## config.mk

```make
export PLATFORM = ihp-sg13g2
export DESIGN_NAME = hash_engine_arbiter
export DESIGN_NICKNAME = d
export VERILOG_FILES = /design/src/rtl/hash_engine_arbiter.sv
export SDC_FILE = /design/constraint.sdc
export NUM_CORES = 1
export LEC_CHECK = 0
export BUFFER_PORTS_ARGS = -buffer_cell sg13g2_buf_2
export CORE_MARGIN = 20
export CORE_UTILIZATION = 51
export CTS_CLUSTER_DIAMETER = 60
export DETAILED_ROUTE_END_ITERATION = 10
export GPL_ROUTABILITY_DRIVEN = 0
export PLACE_DENSITY = 0.93
export SLEW_MARGIN = 40
export SYNTH_ARGS = -nofsm -noshare
export SYNTH_HDL_FRONTEND = slang
export SYNTH_SLANG_ARGS = --single-unit
```

## constraint.sdc

```tcl
create_clock -name clk -period 12.1 [get_ports clk]
set_input_delay 1.21 -clock clk [delete_from_list [all_inputs] [get_ports clk]]
set_output_delay 1.21 -clock clk [all_outputs]
set_load 0.005 [all_outputs]
```

## src/rtl/hash_engine_arbiter.sv

```systemverilog
// Round-robin arbiter that lends one shared SHA-256 engine to NUM_REQ requesters, one whole
// message per grant. Define ARB_TIMEOUT_EN to abort a message that stalls for TIMEOUT cycles.
module hash_engine_arbiter #(
  parameter int unsigned NUM_REQ = 2,
  parameter int unsigned DATA_W  = 32,
  parameter int unsigned TIMEOUT = 1024
) (
  input  logic                      clk,
  input  logic                      reset,
  input  logic [NUM_REQ*DATA_W-1:0] req_data,
  input  logic [NUM_REQ-1:0]        req_valid,
  input  logic [NUM_REQ-1:0]        req_last,
  output logic [NUM_REQ-1:0]        req_ready,
  output logic [NUM_REQ-1:0]        req_done,
  output logic [NUM_REQ-1:0]        req_err,
  output logic [255:0]              digest,
  output logic [NUM_REQ-1:0]        grant,
  output logic                      busy,
  output logic                      hash_start,
  output logic [DATA_W-1:0]         hash_data,
  output logic                      hash_valid,
  output logic                      hash_last,
  input  logic                      hash_ready,
  input  logic                      hash_complete,
  input  logic [255:0]              hash_result
);

  localparam int unsigned IdxW = (NUM_REQ > 1) ? $clog2(NUM_REQ) : 1;

  typedef enum logic [2:0] {StIdle, StStart, StStream, StWaitHash, StDone} state_e;

  state_e              r_state, w_state_next;
  logic [NUM_REQ-1:0]  r_grant, w_grant_next;
  logic [IdxW-1:0]     r_last_grant, w_last_grant_next;
  logic [31:0]         r_beat_cnt, w_beat_cnt_next;
  logic [255:0]        r_digest, w_digest_next;

  logic                w_pick_found;
  logic [IdxW-1:0]     w_pick_idx;
  logic [DATA_W-1:0]   w_word;
  logic                w_stream;
  logic                w_valid;
  logic                w_last;
  logic                w_beat;
  logic                w_timeout;

  // Scan starts one past the previous owner so every requester gets a turn.
  always_comb begin
    w_pick_found = 1'b0;
    w_pick_idx   = '0;
    for (int k = 1; k <= int'(NUM_REQ); k++) begin
      if (!w_pick_found && req_valid[(int'(r_last_grant) + k) % int'(NUM_REQ)]) begin
        w_pick_found = 1'b1;
        w_pick_idx   = IdxW'((int'(r_last_grant) + k) % int'(NUM_REQ));
      end
    end
  end

  always_comb begin
    w_word = '0;
    for (int i = 0; i < int'(NUM_REQ); i++) begin
      if (r_last_grant == IdxW'(i)) w_word = req_data[i*DATA_W +: DATA_W];
    end
  end

  assign w_stream = (r_state == StStream);
  assign w_valid  = w_stream && |(req_valid & r_grant);
  assign w_last   = w_valid && |(req_last & r_grant);
  assign w_beat   = w_valid && hash_ready;

`ifdef ARB_TIMEOUT_EN
  localparam int unsigned StallW = $clog2(TIMEOUT + 1);

  logic [StallW-1:0] r_stall, w_stall_next;

  // Counts consecutive cycles without progress; any other state leaves it cleared.
  always_comb begin
    w_stall_next = '0;
    w_timeout    = 1'b0;
    if ((w_stream && !w_beat) || (r_state == StWaitHash && !hash_complete)) begin
      if (r_stall == StallW'(TIMEOUT - 1)) w_timeout = 1'b1;
      else                                 w_stall_next = r_stall + 1'b1;
    end
  end

  always_ff @(posedge clk or posedge reset) begin
    if (reset) r_stall <= '0;
    else       r_stall <= w_stall_next;
  end
`else
  logic w_unused_timeout;
  assign w_unused_timeout = |TIMEOUT;
  assign w_timeout        = 1'b0;
`endif

  always_comb begin
    w_state_next      = r_state;
    w_grant_next      = r_grant;
    w_last_grant_next = r_last_grant;
    w_beat_cnt_next   = r_beat_cnt;
    w_digest_next     = r_digest;
    unique case (r_state)
      StIdle: begin
        if (w_pick_found) begin
          w_state_next      = StStart;
          w_grant_next      = NUM_REQ'(1) << w_pick_idx;
          w_last_grant_next = w_pick_idx;
        end
      end
      StStart: begin
        w_beat_cnt_next = '0;
        w_state_next    = StStream;
      end
      StStream: begin
        if (w_beat) begin
          if (r_beat_cnt != '1) w_beat_cnt_next = r_beat_cnt + 32'd1;
          if (w_last)           w_state_next    = StWaitHash;
        end else if (w_timeout) begin
          w_state_next = StIdle;
          w_grant_next = '0;
        end
      end
      StWaitHash: begin
        if (hash_complete) begin
          w_digest_next = hash_result;
          w_state_next  = StDone;
        end else if (w_timeout) begin
          w_state_next = StIdle;
          w_grant_next = '0;
        end
      end
      StDone: begin
        w_state_next = StIdle;
        w_grant_next = '0;
      end
      default: begin
        w_state_next = StIdle;
        w_grant_next = '0;
      end
    endcase
  end

  always_ff @(posedge clk or posedge reset) begin
    if (reset) begin
      r_state      <= StIdle;
      r_grant      <= '0;
      r_last_grant <= IdxW'(NUM_REQ - 1);
      r_beat_cnt   <= '0;
      r_digest     <= '0;
    end else begin
      r_state      <= w_state_next;
      r_grant      <= w_grant_next;
      r_last_grant <= w_last_grant_next;
      r_beat_cnt   <= w_beat_cnt_next;
      r_digest     <= w_digest_next;
    end
  end

  assign grant      = r_grant;
  assign busy       = (r_state != StIdle);
  assign digest     = r_digest;
  assign req_ready  = r_grant & {NUM_REQ{w_stream && hash_ready}};
  assign req_done   = (r_state == StDone) ? r_grant : '0;
  assign req_err    = w_timeout ? r_grant : '0;
  // The abort pulse doubles as an engine re-initialise to drop the partial message.
  assign hash_start = (r_state == StStart) || w_timeout;
  assign hash_data  = w_stream ? w_word : '0;
  assign hash_valid = w_valid;
  assign hash_last  = w_last;

endmodule

```

==> summary.md, run 1 <==
| Metric | Value |
|---|---|
| Clock skew | 0.0126 ns |
| Crit-path max FO | 7 |
| Most instantiated library cell after synthesis | dfrbpq_1 |
| Vias in the first global route | 8880 |
| Startpoint class of the critical path | primary input |
| Register area | about 13000 um^2 |
| CTS tree | done |
| # hold bufs at CTS | 0 |
| Die height | ~240 um |
| Max VDD drop | between 0.9 and 1 mV |
| Grt total ovfl | 0 |
| Top cells by instance count after synthesis | dfrbpq_1, mux2_1, a21oi_1 |
| Largest family of logic cells by synthesized area | multiplexers |
| Final Hold Viols | 0 |
| Worst reg2reg path startpoint | r_state[2]$_DFFE_PP0P_ |
| Vias per Instance | 5.96 |
| Final Core Density | between 70% and 80% |
| Detailed Place HPWL | between 40 and 50 mm |
| Clk root buf | buf_8 |
| Area Overhead vs Synth | 35.6% |
| Max-fanout violation count | 0 |
| RSZ-0062 raised after global routing | false |
| Critical path launch point | req_valid[0] |
| Horiz. Die Dim | 239 um |
| DRT Pass-1 Iters | 6 |
| Mean area per synthesized cell | 28.6 um^2 |
| CP required | 10.89 ns |
| Setup Crit Path Kind | primary input to output pin |
| Final ANT Viol Nets | 0 |
| Unique masters post-synth | 24 |
| Core Rows | 51 |
| Resize count post-CTS | 0 |
| Synth area leader | dfrbpq_1 |
| Clk Latency, worst-skew pair | 0.30 ns |
| Ys Warns | 1 |
| N_taps | 0 |
| Initial Util | 52.7% |
| Die area | 57000 um^2 |
| Seq cells post-synth | about 260 |
| Initial antenna violation count | 0 |
| Setup TNS | 0 ns |
| Seq/Total Area, Yosys | 63.7% |
| # fillers | 1419 |
| Slew HR | 89.7% |
| Hold Crit Start | digest[246]$_DFFE_PP0P_ |
| Sink Count | 262 |
| Pwr Density | 76.2 nW/um^2 |
| Compound-Gate Fraction of Synth Area | under 10% |
| Via count | 8559 |
| Max capacitance violation total | 0 |
| Htree depth | 3 |
| Outcome | finished clean |
| Final setup fails | 0 |
| First-pass GRT wire length | about 80 mm |
| Slew @ Worst Pin | 0.259 ns |
| # Post-CTS Setup Buffers | 0 |
| DRT iter0 DRCs | 592 |
| Routed wire per std cell | 39.9 um |
| Synth Instances | just over 700 |
| Arrival time of the worst setup path | 1.72 ns |
| Top cells by area, synth | dfrbpq_1, mux2_1, buf_16 |
| Mapped Area | 20100 um^2 |
| Clock-pin slew on the worst setup and hold paths | 0.02 ns |
| Area share of and/or/nand/nor cells after synthesis | 4.16% |
| Total Wirelength | 57.4 mm |
| Max clock buf depth | 3 |
| Hold crit path type | register to register |
| Max frequency | 342 MHz |
| Share of the synthesized area in the top cell type | 63.7% |
| Multi-input gate area | 5840 um^2 |
| Antenna diode count | 0 |
| DR DRC count | 0 |
| Period Utilization, post-route | 24.2% |
| Primary FF master, synth | dfrbpq_1 |
| CORE AREA | roughly 38000 um^2 |
| Inserted Clock Buffers | 45 |
| Largest net degree at the start of global routing | 9 |
| # IOs | 628 |
| Nets | 1756 |
| Final Max Slew Viols | 0 |
| Layout cell share with drive strength beyond 1 | 47.4% |
| Xor-xnor portion of the synthesized cell area | 0% |
| CP Capture Type | output pin |
| Multiplexer share of the synthesized area | 23.1% |
| Crit path time final | 2.93 ns |
| Number of port buffers | 625 |
| Tot GR Track Use | 12.6% |
| Leak | 958 nW |
kinds of logic (layout without fill, tap and decap cells):
group / Yosys count / count (layout)
flops: 262 / 262
mux: 256 / 256
simple gates: 97 / 97
buf+inv: 50 / 781
compound gates: 39 / 39
other cells: 1 / 2
per-layer routing:
| layer | part of all wire, % | routed length, um | vias to the layer above | global-route usage, % |
|---|---|---|---|---|
| Metal5 | 0.0087 | 5 | - | 0 |
| Metal1 | - | - | 4126 | - |
| Metal3 | 43 | 24800 | 267 | 19.3 |
| Metal2 | 54 | 30700 | 4164 | 32.3 |
| Metal4 | 3.2 | 1860 | 2 | 0.402 |
metrics by stage:
stage               instance area, um^2  power [mW]  setup WS, ns  instances  hold slack (ns)
floorplan                         20100        1.21          6.26        706            0.307
global placement                  25100        1.24          9.17       1381            0.296
global route                      27300        2.11          9.10       1437            0.321
CTS                               27300        2.08          9.18       1437            0.316
finish                            27300        2.08          9.17       1437            0.313
detailed placement                25100        1.24          9.15       1381            0.304
worst paths after layout:
check | slack [ns] | endpoint | cells past startpoint
setup / recovery | 9.17 | hash_last | 5
hold / removal | 0.31 | digest[246]$_DFFE_PP0P_ | 1
setup reg to reg | 10.01 | digest[15]$_DFFE_PP0P_ | 9
hold reg to reg | 0.31 | digest[246]$_DFFE_PP0P_ | 1
max in group asynchronous | 9.42 | digest[210]$_DFFE_PP0P_ | 8
min in group asynchronous | 1.25 | digest[76]$_DFFE_PP0P_ | 2
cell type report:
cell class              count  area share (%)
clock inverters             3          0.0598
multi-input cells         392            21.4
inverters                   2          0.0399
tie cells                   2          0.0532
repair buffers            723            23.4
flip-flops and latches    262            47.0
clock buffers              53            8.09
cells in the final DEF (no fill, tap or decap), types with 3 or more instances in the layout:
cell      netlist  final
a21oi_1        36     36
buf_1          11     98
buf_8           3      9
nand4_1         3      3
dfrbpq_1      262    262
mux2_1        256    256
nor2_1         35     35
and2_1          3      3
nor2b_1        33     33
inv_1           2      5
nand2_1         6      6
buf_2           6    625
buf_16         27     44
and3_1          5      5
nand3_1         4      4
sequential cells by signal, summed over array words and instances, names as in the netlist:
name          flops
digest          256
grant             2
r_state           3
r_last_grant      1
power by group:
part | internal (mW) | switching [mW] | total [mW]
Combinational | 0.0340 | 0.0283 | 0.0625
Clock | 0.581 | 0.264 | 0.846
Sequential | 1.17 | 0 | 1.17
critical path: stages:
cell     delay, ns
buf_2         0.09
nand3_1       0.05
nand4_1       0.16
and2_1        0.12
buf_2         0.08
Power figures use the tool's default switching activity.
==> inputs of run 2 (changes only) <==
--- a/config.mk
+++ b/config.mk
@@ -5,13 +5,14 @@
 export SDC_FILE = /design/constraint.sdc
 export NUM_CORES = 1
 export LEC_CHECK = 0
+export ABC_AREA = 1
 export BUFFER_PORTS_ARGS = -buffer_cell sg13g2_buf_2
 export CORE_MARGIN = 20
-export CORE_UTILIZATION = 51
+export CORE_UTILIZATION = 47
 export CTS_CLUSTER_DIAMETER = 60
 export DETAILED_ROUTE_END_ITERATION = 10
 export GPL_ROUTABILITY_DRIVEN = 0
-export PLACE_DENSITY = 0.93
+export PLACE_DENSITY = 0.87
 export SLEW_MARGIN = 40
 export SYNTH_ARGS = -nofsm -noshare
 export SYNTH_HDL_FRONTEND = slang
==> constraint.sdc (replaced) <==
create_clock -name clk -period 3.04 [get_ports clk]
set_input_delay 0.304 -clock clk [delete_from_list [all_inputs] [get_ports clk]]
set_output_delay 0.304 -clock clk [all_outputs]
set_load 0.005 [all_outputs]
==> run 2 against run 1 <==
Combinational power rose to 58 times the previous value. Non-clock buffer count rose by 1. Design area fell by 0.61%. Area after synthesis fell by 0.58%. Worst setup slack got worse by 7.8 ns. Critical path type is now register to register. Wire length fell by 5.9%. Clock-buffer cell count fell by 3.
==> summary.md, run 2 <==
| Metric | Value |
|---|---|
| Outcome | finished clean |
| Metal3 WL post-DR | between 20 and 25 mm |
| Critical Path Max Stage Delay | 0.22 ns |
| Slowest CP cell | dfrbpq_1 |
| Commonest non-fill, non-tap cell in the layout | buf_2 |
| Resize count post-CTS | 0 |
| Most instantiated library cell after synthesis | dfrbpq_1 |
| Layout cell share with drive strength beyond 1 | 47.9% |
| Die area | 60700 um^2 |
| Number of flip-flops in the largest register | approximately 260 |
| Max clock buf depth | 3 |
| Arrival time of the worst setup path | around 1.9 ns |
| Seq/Total Area, Yosys | 64.1% |
| Antenna diode count | 0 |
| Unique masters post-synth | 23 |
| DR DRC count | 0 |
| Most frequent cells in the layout | buf_2, dfrbpq_1, mux2_1 |
| Final Core Density | roughly two thirds |
| Setup TNS | 0 ns |
| DP Area | 25100 um^2 |
| # IOs | 628 |
| CORE AREA | 41300 um^2 |
| Vias per Instance | 5.69 |
| Synth area leader | dfrbpq_1 |
| Share of the synthesized area in the top cell type | between 60% and 70% |
| Crit-path max FO | 8 |
| Initial antenna violation count | 0 |
| Area share of and/or/nand/nor cells after synthesis | 3.71% |
| Seq cells post-synth | 262 |
| Startpoint class of the critical path | register |
| Dpl ws | 1.24 ns |
| Xor-xnor portion of the synthesized cell area | 0% |
| Clk Latency, worst-skew pair | 0.30 ns |
| Vias in the first global route | between 8000 and 9000 |
| Setup ws final | about 1.3 ns |
| Final ANT Viol Nets | 0 |
| R2r setup slk | 1.32 ns |
| Clk root buf | buf_8 |
| # fillers | 1776 |
| Max VDD drop | 10.7 mV |
| Max frequency | roughly 580 MHz |
| Mean area per synthesized cell | 28.3 um^2 |
| Slew HR | between 90 and 100% |
| Crit path cell chain | inv_2, nor3_2, nand2_2, buf_1, buf_1, buf_1, buf_1, mux2_1 |
| N_taps | 0 |
| Setup Crit Path Kind | register to register |
| Crit path time final | approximately 1.7 ns |
| Largest net degree at the start of global routing | 9 |
| Top cells by instance count after synthesis | dfrbpq_1, mux2_1, nand2_1 |
| Number of port buffers | between 600 and 700 |
| Metal4 WL | 783 um |
| Metal2 wire length | ~29 mm |
| Compound-Gate Fraction of Synth Area | 1.72% |
| Final Max Slew Viols | 0 |
| Die height | around 250 um |
| Core Rows | 53 |
| Grt total ovfl | 0 |
| # hold bufs at CTS | 0 |
| # Post-CTS Setup Buffers | 0 |
| Final setup fails | 0 |
| Hold_ws | 0.196 ns |
| Initial Util | 48.5% |
| Ys Warns | 1 |
| CP required | 3.22 ns |
| Clock skew | 0.0115 ns |
| Most used cell, CP | buf_1 |
| Total Wirelength | 54.0 mm |
| Mapped Area | 20000 um^2 |
| Synth Instances | 707 |
| CTS tree | done |
| Sink Count | roughly 260 |
| Clock-pin slew on the worst setup and hold paths | 0.02 ns |
| Top cells by area, synth | dfrbpq_1, mux2_1, buf_16 |
| Htree depth | 3 |
| CP Capture Type | register |
| Tot GR Track Use | 11.1% |
| Detailed Place HPWL | 45.8 mm |
| Max capacitance violation total | 0 |
| Largest family of logic cells by synthesized area | multiplexers |
| Inserted Clock Buffers | 43 |
| Primary FF master, synth | dfrbpq_1 |
| Final Hold Viols | 0 |
| Pwr Density | 535 nW/um^2 |
| Slew @ Worst Pin | 0.246 ns |
| Multiplexer share of the synthesized area | 23.2% |
| Via count | 8193 |
| RSZ-0062 raised after global routing | false |
| Routed wire per std cell | 37.5 um |
| Horiz. Die Dim | ~250 um |
| DRT Pass-1 Iters | 5 |
| First-pass GRT wire length | around 75 mm |
| Nets | 1762 |
| DRT iter0 DRCs | 409 |
| Max-fanout violation count | 0 |
| Hold crit path type | primary input to register |
| Area Overhead vs Synth | 35.6% |
| Period Utilization, post-route | 56.5% |
| Leak | 1150 nW |
| Final Instance Area | around 27000 um^2 |
[run 2: cell types whose count changed after synthesis, sizes merged, moves of 4 or more]
cell	previous run	this run
and3	5	0
buf	48	43
inv	2	12
nand2	6	78
nor2	37	4
nor2b	33	2
nor3	2	6
[run 2: area by class of cell]
| type | instances | area, um^2 | share of cell area [%] |
|---|---|---|---|
| inverters | 12 | 76.2 | 0.281 |
| repair buffers | 724 | 6400 | 23.6 |
| clock inverters | 2 | 14.5 | 0.0535 |
| clock buffers | 50 | 2070 | 7.63 |
| multi-input cells | 389 | 5730 | 21.1 |
| tie cells | 2 | 14.5 | 0.0535 |
| flip-flops and latches | 262 | 12800 | 47.3 |
[run 2: power by group]
part	switching (mW)	total, mW	internal (mW)
clock network	1.01	3.18	2.17
logic	1.48	3.65	2.17
registers	0.641	7.68	7.04
total	3.13	14.5	11.4
[run 2: cells by family after synthesis]
kind of cell           count (synthesis)
muxes                                256
and+or+nand+nor                       95
buffers and inverters                 55
DFF                                  262
other                                  1
AOI/OAI and AO/OA                     38
[run 2: layer usage]
| layer | up-vias | share of wire (%) | GRT usage, % |
|---|---|---|---|
| Metal5 | - | 0 | 0 |
| Metal4 | 0 | 1.5 | 0.0570 |
| Metal3 | 164 | 45 | 17.9 |
| Metal2 | 3905 | 53 | 27.5 |
| Metal1 | 4124 | - | - |
[run 2: critical path: cells and delay by family, from the launching register on]
| family | cells | cell delay (ns) |
|---|---|---|
| flops | 1 | 0.22 |
| mux | 1 | 0.18 |
| simple gates | 2 | 0.30 |
| buf+inv | 5 | 0.90 |
[run 2: path summary, 6_finish.rpt]
check / start / depth (start not counted) / end
setup / recovery: r_state[1]$_DFFE_PP0P_ / 8 / digest[67]$_DFFE_PP0P_
setup reg to reg: r_state[1]$_DFFE_PP0P_ / 8 / digest[67]$_DFFE_PP0P_
min in group asynchronous: reset / 3 / digest[236]$_DFFE_PP0P_
max in group asynchronous: reset / 6 / digest[66]$_DFFE_PP0P_
hold reg to reg: digest[29]$_DFFE_PP0P_ / 1 / digest[29]$_DFFE_PP0P_
hold / removal: hash_result[66] / 2 / digest[66]$_DFFE_PP0P_
[run 2: metrics by stage]
step | cells | total power, mW
after CTS | 1441 | 14.6
after global routing | 1441 | 15.1
after floorplan | 708 | 9.51
after global placement | 1389 | 11.2
after detailed placement | 1389 | 11.4
final | 1441 | 14.5
